==> config.mk <==
export PLATFORM = asap7
export DESIGN_NAME = riscv_store_buffer
export DESIGN_NICKNAME = d
export VERILOG_FILES = /design/src/rtl/riscv_store_buffer.sv
export SDC_FILE = /design/constraint.sdc
export NUM_CORES = 1
export LEC_CHECK = 0
export BUFFER_PORTS_ARGS = -buffer_cell BUFx4_ASAP7_75t_R
export CAP_MARGIN = 20
export CORE_MARGIN = 0.75
export CORE_UTILIZATION = 45
export CORNER = TC
export CTS_BUF_LIST = BUFx8_ASAP7_75t_R
export CTS_CLUSTER_SIZE = 14
export DETAILED_ROUTE_END_ITERATION = 10
export GPL_TIMING_DRIVEN = 0
export PLACE_DENSITY = 0.69
export SLEW_MARGIN = 0
export SYNTH_ARGS = -nofsm -noshare
export SYNTH_HDL_FRONTEND = slang
export SYNTH_SLANG_ARGS = --single-unit
==> constraint.sdc <==
# times in ps, capacitances in fF
create_clock -name clk -period 350 [get_ports clk]
set_clock_uncertainty 15 [all_clocks]
set_input_delay 52.5 -clock clk [delete_from_list [all_inputs] [get_ports clk]]
set_output_delay 52.5 -clock clk [all_outputs]
set_load 2 [all_outputs]
==> src/rtl/riscv_store_buffer.sv <==
// Posted-write store buffer: DEPTH-entry FIFO between the core store path and data memory.
// Optional STORE_FWD_EN: per-entry word-address compare for precise load hazards.
module riscv_store_buffer #(
  parameter int DEPTH  = 4,
  parameter int ADDR_W = 32
) (
  input  logic              clk,
  input  logic              reset,
  input  logic              st_valid,
  output logic              st_ready,
  input  logic [ADDR_W-1:0] st_addr,
  input  logic [31:0]       st_data,
  input  logic [1:0]        st_size,
  output logic              misalign,
  input  logic [ADDR_W-1:0] ld_addr,
  output logic              ld_hazard,
  output logic              mem_valid,
  input  logic              mem_ready,
  output logic [ADDR_W-1:0] mem_addr,
  output logic [31:0]       mem_wdata,
  output logic [3:0]        mem_be,
  output logic              MemWrite,
  output logic              empty
);
  localparam int PW = $clog2(DEPTH);

  logic [PW-1:0]     r_wr_ptr, r_rd_ptr;
  logic [PW:0]       r_count;
  logic [ADDR_W-3:0] r_waddr [DEPTH];
  logic [31:0]       r_data  [DEPTH];
  logic [3:0]        r_be    [DEPTH];

  logic [1:0]  w_a;
  logic [3:0]  w_be;
  logic [31:0] w_data;
  logic        w_bad, w_full, w_push, w_pop;

  assign w_a = st_addr[1:0];

  always_comb begin
    w_be   = 4'b0000;
    w_data = st_data;
    w_bad  = 1'b1;
    case (st_size)
      2'd0: begin w_be = 4'b0001 << w_a; w_data = {4{st_data[7:0]}};  w_bad = 1'b0;        end
      2'd1: begin w_be = 4'b0011 << w_a; w_data = {2{st_data[15:0]}}; w_bad = w_a[0];      end
      2'd2: begin w_be = 4'b1111;        w_data = st_data;            w_bad = (w_a != 2'd0); end
      default: ;
    endcase
  end

  assign misalign  = st_valid & w_bad;
  assign w_full    = (r_count == (PW+1)'(DEPTH));
  assign empty     = (r_count == '0);
  assign st_ready  = !w_full;
  // Gated by reset so no write can retire in a reset cycle.
  assign mem_valid = !empty & reset;
  assign MemWrite  = mem_valid & mem_ready;
  assign w_push    = st_valid & st_ready & !w_bad;
  assign w_pop     = MemWrite;

  assign mem_addr  = {r_waddr[r_rd_ptr], 2'b00};
  assign mem_wdata = r_data[r_rd_ptr];
  assign mem_be    = r_be[r_rd_ptr];

  always_ff @(posedge clk) begin
    if (!reset) begin
      r_wr_ptr <= '0;
      r_rd_ptr <= '0;
      r_count  <= '0;
    end else begin
      if (w_push) begin
        r_waddr[r_wr_ptr] <= st_addr[ADDR_W-1:2];
        r_data[r_wr_ptr]  <= w_data;
        r_be[r_wr_ptr]    <= w_be;
        r_wr_ptr          <= r_wr_ptr + PW'(1);
      end
      if (w_pop) r_rd_ptr <= r_rd_ptr + PW'(1);
      case ({w_push, w_pop})
        2'b10:   r_count <= r_count + (PW+1)'(1);
        2'b01:   r_count <= r_count - (PW+1)'(1);
        default: ;
      endcase
    end
  end

`ifdef STORE_FWD_EN
  logic          w_hazard;
  logic [PW-1:0] w_off;
  logic          w_unused_ld;

  // Entry i is live when its distance from the head is below the occupancy.
  always_comb begin
    w_hazard = 1'b0;
    w_off    = '0;
    for (int i = 0; i < DEPTH; i++) begin
      w_off = PW'(i) - r_rd_ptr;
      if (({1'b0, w_off} < r_count) && (r_waddr[i] == ld_addr[ADDR_W-1:2]))
        w_hazard = 1'b1;
    end
  end

  assign ld_hazard   = w_hazard;
  assign w_unused_ld = ^ld_addr[1:0];
`else
  logic w_unused_ld;

  assign ld_hazard   = !empty;
  assign w_unused_ld = ^ld_addr;
`endif

endmodule
Word level (Yosys, flattened, before mapping). Memory sizes are Yosys's and may differ from the RTL's. A register that Yosys moved wholly into a read port is not among the register bits. Index checks and enable logic that the tools add are counted.

Logic and storage cells: 42. Output and inout port bits: 74. Bits of input ports: 102. Flip-flop bits (word level): 7. Memories kept: 3. Bits in writable memories: 264.

Memories: r_data (words 4, width 32, rd ports 1, clocked after Yosys merged registers in 1, wr ports 1, line 30) `logic [31:0] r_data [DEPTH];`; r_waddr (words 4, width 30, rd ports 1, clocked after Yosys merged registers in 1, wr ports 1, line 29) `logic [ADDR_W-3:0] r_waddr [DEPTH];`; r_be (words 4, width 4, rd ports 1, clocked after Yosys merged registers in 1, wr ports 1, line 31) `logic [3:0] r_be [DEPTH];`.

$add $sub $neg: 4. Shifts and indexed selects: 2. Muxes and demuxes: 13. Equality and inequality tests: 5. Bitwise gates (word level): 5. Reductions and logical operators: 7.

Operator list (number): one-hot mux 32 bit (2 select lines) (1); two-way mux 2 bit (6); one-hot mux 4 bit (3 select lines) (1); one-hot mux 3 bit (2 select lines) (1); AND 1 bit (5); adder 2 x 1 -> 2 bit (second input constant) (2); equality test 2 x 1 -> 1 bit (second input constant) (2); equality test 2 bit (second input constant) (2); nonzero test 2 bit (2); left shift 1 x 2 -> 4 bit (first input constant) (1); left shift 2 x 2 -> 4 bit (first input constant) (1); adder 3 x 1 -> 3 bit (second input constant) (1); equality test 3 bit (second input constant) (1); zero test 1 bit (3); zero test 3 bit (1); two-way mux 1 bit (3); one-hot mux 1 bit (3 select lines) (1); subtractor 3 x 1 -> 3 bit (second input constant) (1); zero test 2 bit (1).

Depth between registers and ports, before layout. Gate-level depths: netlist of the first run.

Word-level depth: 7. Mapped depth: 8. Mapped depth without buffers: 5.

Least setup slack after synthesis of the first run. OpenSTA, ideal clock, no wires.

Path kind: register to register. Start: register r_count[0]. End: memory r_data[1][23]. Library setup time: 18.1 ps. Stages on the path, launching flop included: 9. Required time: 316.9 ps. Buffers on the path: 3. Period minus slack after synthesis: 299.7 ps. Path slack: 50.3 ps. Arrival time: 266.6 ps. Cells stage by stage: DFFHQNx1 -> BUFx3 -> AND2x4 -> AO221x2 -> OR4x1 -> BUFx3 -> BUFx3 -> NAND2x1 -> OA21x2.

Longest elaborated chain between the ends: 7.

Ends and longest elaborated chain: start: declaration (line 28) `logic [PW:0] r_count;`; start signal: assignment (line 80) `2'b10: r_count <= r_count + (PW+1)'(1);`; start signal: assignment (line 81) `2'b01: r_count <= r_count - (PW+1)'(1);`; equality test 3 bit (line 53) `assign w_full = (r_count == (PW+1)'(DEPTH));`; zero test 1 bit (line 55) `assign st_ready = !w_full;`; AND 1 bit (2 in series) (line 59) `assign w_push = st_valid & st_ready & !w_bad;`; two-way mux 1 bit (line 72) `if (w_push) begin`; two-way mux 1 bit (line 67) `if (!reset) begin`; two-way mux 1 bit (implied by the code) (line 74) `r_data[r_wr_ptr] <= w_data;`; end: declaration (line 30).

Every way passes these cells.

==> key figures, run 1 <==
Floorplanning
  • DIE AREA: roughly 480 sq um
  • I/O Pins: 176
  • Starting Density: 45.4%
  • Die width: about 22 um
  • Floorplan core area: ~410 sq um
  • Std-Cell Rows: 75
  • Die Ht: 21.9 um

Timing
  • Final Setup Violations: 66
  • Unrepaired setup endpoints after global routing: yes
  • PnR worst setup slack: -36.8 ps
  • Rel. slew slack: 79.4%
  • Fin crit period: 387 ps
  • Max Fclk: 2590 MHz
  • Max Slew Vio Count: 0
  • Count of final hold-check violations: 0
  • Fin crit share: 111%
  • Setup TNS: -2135 ps
  • Least-Margin Pin Slew: 66.0 ps

Clocking
  • Later-pin clock latency in the skew report: a little over 80 ps
  • Total CTS buffers: 35
  • CTS Buffer Depth: 3
  • Clk slew on worst S/H paths: ~15 ps
  • TritonCTS clock tree: done
  • Clk sinks: 273
  • # H-tree levels: 2
  • Root buffer cell: BUFx8

Finish
  • Final instance area: approximately 220 sq um
  • ANT cells: 0
  • Synthesis-to-finish area growth: 18.6%
  • Share of cells above drive strength 1: 38.6%
  • Net count, final: between 1,500 and 2,000
  • Final Util: 53.8%

Setup path
  • Worst setup SP type: flop
  • CP Data Required Time: roughly 280 ps
  • Crit Path Class: reg -> out
  • WP data arrival: 319 ps
  • CP endpoint kind: output port
  • Crit Path Max Fanout: 10

Placed design
  • GPL Wtd Cong: 0.564
  • DP Area: roughly 200 sq um
  • # port buffers: ~140
  • Post-detail-place hpwl: 3220 um

Drt
  • DRT iter0 DRCs: 283
  • Final WL: 4610 um
  • DRC viols: 0
  • Via count: 14,100
  • WL/cell: roughly 2.4 um
  • DRT Pass-1 Iters: 4
  • Via-to-Cell Ratio: between 7 and 8
  • Antenna-violating nets left: 0

Synth
  • Area of the mapped netlist: 187 sq um
  • Yosys warns: 1
  • Syn Area/Cell: about 0.12 sq um
  • Netlist cell types: 27
  • Sequential area share after synthesis: 42.5%
  • Async SR Flop Fraction: 0%
  • Synth Register Bits: 273
  • Mapped Cells: 1,518
  • Ys flop type: DFFHQNx1

Global route
  • GRT Resource Usage Total: 11.4%
  • GR Layer Usage M2: 26.7%
  • First-pass GRT wire length: 6890 um
  • GRT M3 Usage: 23.3%
  • M4 Usage GRT: 2.78%
  • GRT overflow: 0
  • Largest net degree at the start of global routing: 12
  • Vias in the first global route: between 10,000 and 15,000
  • GR peak layer: M2

Job
  • Max Cap Viol: 0

Status
  • Outcome: complete, but fails checks
  • Failing checks: negative setup slack

Power
  • VDD IR-drop max: 0.00419 V
  • Leakage: 0.220 uW
  • PwrDens: 14,300 nW/um^2

Min path
  • Hold WC Path Type: in -> reg
[per-stage QoR]
stage / cells / worst slack (ps) / hold slack, ps / power (uW)
after global placement: 1810 / -19.4 / 39.5 / 2390
after detailed placement: 1810 / -21.1 / 39.9 / 2390
after global routing: 1939 / -45.5 / 0.195 / 3270
final: 1939 / -36.8 / 3.29 / 3180
after floorplan: 1519 / 50.3 / 38.4 / 2160
after CTS: 1917 / -38.7 / 0.00853 / 3180
[worst max-delay path, stage by stage, from the launching register on]
cell and delay, ps:
DFFHQNx2 76, BUFx6f 33, BUFx3 32, OA211x2 37
AO21x1 26, BUFx4 29
[flip-flops by register name (all words and copies together) (netlist names), named ones only]
name and cells:
r_waddr 120, r_rd_ptr 2, r_be 16, r_count 3, r_wr_ptr 2, r_data 128
[cells in the mapped netlist (2+ instances only)]
cell	n	share of area (%)
AO21x1	318	15
DFFHQNx1	273	43
NOR2x1	165	7.7
INVx1	144	3.4
NAND2x1	108	5.0
AND2x2	89	4.2
BUFx2	88	3.4
OA21x2	84	4.6
OA211x2	66	4.1
AO21x2	60	3.3
AND3x1	46	2.1
OR3x1	23	1.1
BUFx6f	18	1.4
BUFx3	13	0.61
AOI21x1	4	0.25
XNOR2x2	4	0.34
AND4x1	3	0.16
BUFx12f	2	0.28
OR4x1	2	0.11
[cell families (layout without fill, tap and decap cells)]
group                     count (synthesis)  after routing  synth area share [%]
AOI/OAI and AO/OA                       535            535                  27.3
other                                     1              2                0.0234
and+or+nand+nor                         440            440                  20.7
DFF                                     273            273                  42.5
buffers and inverters                   265            535                  9.08
xor gates and xnor gates                  4              4                 0.343
[routing by layer]
metal  part of all wire [%]  wire length [um]  vias up
M1                        -                 -     5486
M2                       39              1800     7588
M3                       48              2220      846
M4                      9.4               435      161
M5                      3.1               141        6
M6                     0.15                 7        0
M7                        0                 0        -
[power by group]
group          internal (uW)  switching [uW]  leakage, uW
registers               1310             140       0.0614
clock network            453             342       0.0116
logic                    569             368        0.147
total                   2330             850        0.220
[area by class of cell]
type,instances,area (sq um)
fillers,2216,190
multi-input cells,979,90.7
flip-flops and latches,273,79.6
repair buffers,208,19.4
plain buffers,121,12.6
clock buffers,46,8.05
inverters,144,6.31
well taps,150,4.37
clock inverters,16,0.831
tie cells,2,0.0875
[final timing paths]
check / from / to / slack (ps) / cells past startpoint
setup reg to reg: r_count[2]$_SDFFE_PN0P_ / r_data[3][2]$_DFFE_PP_ / 17 / 7
setup / recovery: flop / mem_wdata[9] / -37 / 5
hold reg to reg: r_be[2][0]$_DFFE_PP_ / r_be[2][0]$_DFFE_PP_ / 40 / 1
hold / removal: st_addr[28] / r_waddr[2][26]$_DFFE_PP_ / 3 / 3
[cells in the final DEF (no fill, tap or decap)]
cell type and count:
NAND2x1 108, BUFx12f 5, OR4x1 2, NAND3x2 1
AND3x1 46, BUFx6f 30, DFFHQNx1 272, OR3x1 23
BUFx4 141, OR2x2 1, OA21x2 84, XNOR2x2 4
NOR2x1 165, NOR3x1 1, AO21x1 318, INVx1 153
BUFx2 114, AO21x2 60, AND4x1 3, AOI221x1 1
DFFHQNx2 1, BUFx4f 7, INVx4 1, OA211x2 66
INVx2 5, OAI21x1 1, TIELOx1 2, AND2x4 1
AND2x2 89, INVx3 1, AO221x2 1, AOI21x1 4
BUFx8 46, BUFx3 32
[repair_timing]
action	4_1_cts	5_1_grt
pin swaps	2	0
hold buffers	44	19
hold endpoints to repair	119	20
endpoints found under the setup margin	83	161
setup buffers	1	2
resized for setup	53	25
gates cloned	0	1
No activity file was read; power rests on OpenSTA's default activity.
==> inputs of run 2 (changes only) <==
Settings changed: CAP_MARGIN 20 to 30, CELL_PAD_IN_SITES_DETAIL_PLACEMENT from default to 0, CELL_PAD_IN_SITES_GLOBAL_PLACEMENT from default to 1, PLACE_DENSITY 0.69 to 0.83, SLEW_MARGIN 0 to 10.
==> run 2 against run 1 <==
  * Critical path type unchanged
  * Highest routed layer is now M5
  * Via count rose by 0.48%
  * Non-clock buffer count fell by 6
  * Sequential share of layout area fell by 0.52 points
  * The flow still finishes with violations (negative setup slack)
  * Largest cell class unchanged
  * Power up 0.55%
==> key figures, run 2 (synthesis results as in run 1) <==
Status
  • Outcome: complete, but fails checks
  • Failing checks: negative setup slack

Clocking
  • Later-pin clock latency in the skew report: 82 ps
  • TritonCTS clock tree: done
  • Clk slew on worst S/H paths: around 15 ps
  • Total CTS buffers: 35
  • # H-tree levels: 2
  • Root buffer cell: BUFx8
  • Clk sinks: 273
  • CTS Buffer Depth: 3

Floorplanning
  • Floorplan core area: 412 sq um
  • DIE AREA: 479 sq um
  • I/O Pins: 176
  • Die width: 21.9 um
  • Die Ht: 21.9 um
  • Std-Cell Rows: 75
  • Starting Density: 45.4%

Timing
  • Fin crit period: 386 ps
  • PnR worst setup slack: -36.1 ps
  • Final Setup Violations: 66
  • Least-Margin Pin Slew: 63.2 ps
  • Unrepaired setup endpoints after global routing: yes
  • Max Slew Vio Count: 0
  • Count of final hold-check violations: 0
  • Fin crit share: 110%
  • Max Fclk: 2590 MHz
  • Rel. slew slack: 80.2%

Power
  • PwrDens: 14,200 nW/um^2
  • Leakage: 0.232 uW
  • VDD IR-drop max: 0.00427 V

Setup path
  • Delay-heaviest family, CP: buffers and inverters
  • Worst path slowest cell: DFFHQNx2
  • Crit Path Class: reg -> out
  • Largest stage delay, worst path: slightly below 70 ps
  • Worst setup SP type: flop
  • CP Data Required Time: 283 ps
  • WP data arrival: ~320 ps
  • Cell mode on critical path: BUFx12f
  • Cell Chain, Critical Path: BUFx6f -> BUFx12f -> BUFx12f -> OA211x2 -> AO21x1 -> BUFx4
  • Crit Path Max Fanout: 10
  • CP endpoint kind: output port
  • Crit path buffers/inverters: 4

Finish
  • ANT cells: 0
  • Synthesis-to-finish area growth: 20.3%
  • Most frequent cells in the layout: 318 x AO21x1, 272 x DFFHQNx1, 165 x NOR2x1, 154 x INVx1, 106 x NAND2x1
  • Most common cell after layout, fill and taps aside: AO21x1
  • Fillers: 2,175
  • Net count, final: 1,860
  • Fin cells: 1,932
  • Number of flip-flops under the largest register name: roughly 130
  • Largest reg by FF count: r_data
  • Top flop regs: r_data: 128 flops, r_waddr: 120 flops, r_be: 16 flops
  • Share of cells above drive strength 1: a little under two fifths
  • Final instance area: ~230 sq um

Global route
  • GRT overflow: 0
  • Vias in the first global route: around 13,000
  • First-pass GRT wire length: 6940 um
  • GRT Resource Usage Total: between 10 and 15%
  • Largest net degree at the start of global routing: 12

Placed design
  • GPL Wtd Cong: 0.567
  • Post-detail-place hpwl: 3250 um
  • DP Cell Count: ~1,800
  • DP Area: 206 sq um
  • # port buffers: 141

Drt
  • Via count: 14,200
  • Via-to-Cell Ratio: 7.33
  • DRT Pass-1 Iters: 4
  • WL M2: 1860 um
  • Routed wl M3: 2260 um
  • DRT iter0 DRCs: 253
  • Antenna-violating nets left: 0
  • WL/cell: 2.43 um
  • WL M4: between 400 and 500 um
  • Final WL: ~4700 um
  • DRC viols: 0

Min path
  • Hold WC Path Type: in -> reg

Job
  • Max Cap Viol: 0
==> run 2: worst min-delay path, stage by stage <==
cell    delay [ps]
BUFx2           15
BUFx4           26
AO21x1          21
==> run 2: final timing paths <==
| kind | startpoint | endpoint | slack, ps | depth (start not counted) |
|---|---|---|---|---|
| worst min-delay path | st_addr[12] | r_waddr[1][10]$_DFFE_PP_ | 4 | 3 |
| worst min register to register | r_be[2][0]$_DFFE_PP_ | r_be[2][0]$_DFFE_PP_ | 40 | 1 |
| worst max register to register | r_count[2]$_SDFFE_PN0P_ | r_waddr[3][24]$_DFFE_PP_ | 17 | 7 |
| worst max-delay path | flop | mem_wdata[4] | -36 | 6 |
==> run 2: final cells by class <==
class	instances	area, sq um	share of cell area [%]
Multi-Input combinational cell	979	90.8	40.3
Sequential cell	273	79.6	35.3
Timing Repair Buffer	202	20.4	9.07
Buffer	121	14.7	6.52
Clock buffer	47	8.22	3.65
Inverter	144	6.31	2.80
Tap cell	150	4.37	1.94
Clock inverter	14	0.685	0.304
Tie cell	2	0.0875	0.0388
==> run 2: layer usage <==
metal  up-vias  GRT usage, %  share of wire, %
M7           -             0                 0
M6           0             0                 0
M5           0          2.92               3.3
M4         159          2.83               8.8
M3         864          23.4                48
M2        7658          27.0                40
M1        5473             -                 -
==> run 2: through the flow <==
step                hold WS, ps  TNS [ps]  total power (uW)  utilization, %  setup slack, ps
floorplan                  38.4         0              2160               -             50.3
global placement           39.5     -1303              2390            50.0            -16.0
detailed placement         40.6     -1605              2390            50.0            -18.5
CTS                      0.0631     -2147              3190            54.0            -36.8
global route             -0.188     -2655              3290            54.6            -46.5
finish                     4.16     -1876              3200            54.6            -36.1
==> run 2: power by group <==
group	switching [uW]	total, uW	internal [uW]
Combinational	375	948	573
Clock	340	800	460
Sequential	140	1450	1310
==> run 2: repair_timing <==
| item | 4_1_cts | 5_1_grt |
|---|---|---|
| hold buffers | 40 | 7 |
| hold endpoints to repair | 115 | 7 |
| setup buffers | 6 | 1 |
| endpoints found under the setup margin | 84 | 67 |
| resized for setup | 119 | 52 |
| cloned | 3 | 4 |
| pin swaps | 1 | 0 |
==> inputs of run 3 (changes only) <==
Settings changed: CORE_UTILIZATION 45 to 47, PLACE_DENSITY 0.83 to default, PLACE_DENSITY_LB_ADDON from default to 0.25.
==> run 3 against run 2 <==
  * The run still ends with negative setup slack unresolved
  * Sequential power is essentially flat
  * Largest cell class unchanged
  * Worst setup slack gained 1.8 ps
  * Register-to-register slack lost 3 ps
  * First-iteration DRC count up 5.1%
  * Sequential cell count stayed put
  * Die area decreased by 4.0%
  * Count of clock-buffer cells in the layout decreased by 8
  * Non-clock buffer count is 10 lower
  * Cell count is 1.1% lower
  * Design area shrank 1.4%
  * Critical path type unchanged
==> key figures, run 3 (synthesis results as in run 1) <==
Status
  • Outcome: complete, but fails checks
  • Failing checks: negative setup slack

Power
  • Switching pwr: 835 uW
  • Leakage: 0.227 uW
  • PwrDens: 14,000 nW/um^2
  • Switching Fraction: 26.9%
  • Reg power frac: 46.9%
  • Internal: 2270 uW
  • Clk pwr share: ~23%
  • Power share of the combinational group: 30.3%
  • VDD IR-drop max: between 0.003 and 0.004 V

Timing
  • Final Setup Violations: 66
  • Count of final hold-check violations: 0
  • Fin crit period: roughly 380 ps
  • Hold WS: 4.67 ps
  • Max Slew Vio Count: 0
  • Max Fclk: ~2600 MHz
  • Least-Margin Pin Slew: 63.3 ps
  • Fin crit share: 110%
  • Unrepaired setup endpoints after global routing: yes
  • PnR worst setup slack: -34.3 ps
  • Rel. slew slack: 80.2%
  • Setup TNS: -1828 ps

Setup path
  • WP data arrival: approximately 320 ps
  • Crit Path Max Fanout: 7
  • CP endpoint kind: output port
  • CP Data Required Time: 283 ps
  • R2R depth: 7
  • Crit Path Class: reg -> out
  • Worst setup SP type: flop

Placed design
  • GPL Wtd Cong: 0.571
  • # port buffers: about 140
  • Post-detail-place hpwl: 3270 um

Drt
  • DRT iter0 DRCs: approximately 270
  • Via-to-Cell Ratio: 7.39
  • Final WL: 4760 um
  • Antenna-violating nets left: 0
  • DRC viols: 0
  • Via count: approximately 14,000
  • DRT Pass-1 Iters: 3
  • WL/cell: ~2.5 um

Finish
  • Synthesis-to-finish area growth: 18.6%
  • Most frequent cells in the layout: 318 x AO21x1, 272 x DFFHQNx1, 165 x NOR2x1, 156 x INVx1, 115 x BUFx4
  • ANT cells: 0
  • Largest reg by FF count: r_data
  • Net count, final: 1,849
  • Share of cells above drive strength 1: between 30% and 40%
  • Most common cell after layout, fill and taps aside: AO21x1
  • Number of flip-flops under the largest register name: 128
  • Top flop regs: r_data: 128 flops, r_waddr: 120 flops, r_be: 16 flops

Job
  • Max Cap Viol: 0

Floorplanning
  • Die width: 21.5 um
  • Std-Cell Rows: 73
  • DIE AREA: around 460 sq um
  • Floorplan core area: 393 sq um
  • Die Ht: 21.5 um
  • Starting Density: 47.7%
  • I/O Pins: 176

Global route
  • First-pass GRT wire length: 6990 um
  • Vias in the first global route: between 10,000 and 15,000
  • GRT Resource Usage Total: 12.1%
  • GRT overflow: 0
  • Largest net degree at the start of global routing: 12

Clocking
  • Later-pin clock latency in the skew report: 81 ps
  • Clk sinks: 273
  • TritonCTS clock tree: done
  • Root buffer cell: BUFx8
  • Clk slew on worst S/H paths: 15 ps
  • # H-tree levels: 2
  • CTS Buffer Depth: 3
  • Total CTS buffers: 34

Min path
  • Hold WC Path Type: in -> reg
  • Hold path cells: 3
## run 3: per-layer routing
layer / part of all wire (%) / vias to the layer above / track usage, % / wire [um]
M1: - / 5445 / - / -
M2: 41 / 7683 / 29.7 / 1940
M3: 47 / 844 / 24.2 / 2250
M4: 9.1 / 145 / 2.43 / 432
M5: 2.9 / 0 / 2.63 / 139
M6: 0 / 0 / 0 / 0
M7: 0 / - / 0 / 0
## run 3: path summary, 6_finish.rpt
path | slack (ps) | endpoint | startpoint
worst max-delay path | -34 | mem_be[2] | flop
worst min-delay path | 5 | r_waddr[1][12]$_DFFE_PP_ | st_addr[14]
worst max register to register | 14 | r_data[3][3]$_DFFE_PP_ | r_count[2]$_SDFFE_PN0P_
worst min register to register | 40 | r_be[2][0]$_DFFE_PP_ | r_be[2][0]$_DFFE_PP_
## run 3: what timing repair did
action                                  4_1_cts  5_1_grt
cloned                                        0        6
pin swaps                                     1        2
resized for setup                            49       93
setup buffers                                 4        2
endpoints found under the hold margin       107        0
endpoints found under the setup margin       83       67
hold buffers                                 39        0
## run 3: layout make-up
type / count / area [sq um]
clock inverter: 15 / 0.700
clock buffer: 39 / 6.82
tie: 2 / 0.0875
sequential: 273 / 79.6
multi-input combinational: 979 / 90.8
tap: 146 / 4.26
buffer: 121 / 14.3
timing repair buffer: 192 / 19.2
fill: 2165 / 171
inverter: 144 / 6.31
## run 3: power groups by stage
stage,clock network [uW],registers [uW],logic [uW]
after floorplan,0,1470,688
after global placement,0,1480,908
after detailed placement,0,1480,913
after CTS,714,1450,929
after global routing,744,1460,982
final,709,1450,939
## run 3: critical path, cell delays in order, from the launching register on
cell      delay (ps)
DFFHQNx2          64
BUFx6f            26
BUFx12f           22
BUFx6f            22
NAND2x1            8
OA211x2           35
AO21x1            26
BUFx4             29
## run 3: through the flow
step	instances	worst slack, ps	area [sq um]	util [%]	power (uW)
2_1_floorplan	1519	50.3	187	-	2160
3_3_place_gp	1806	-24.8	206	52.4	2390
3_5_place_dp	1806	-27.2	206	52.4	2390
4_1_cts	1903	-36.5	218	55.4	3100
5_1_grt	1911	-44.7	222	56.5	3190
6_report	1911	-34.3	222	56.5	3100
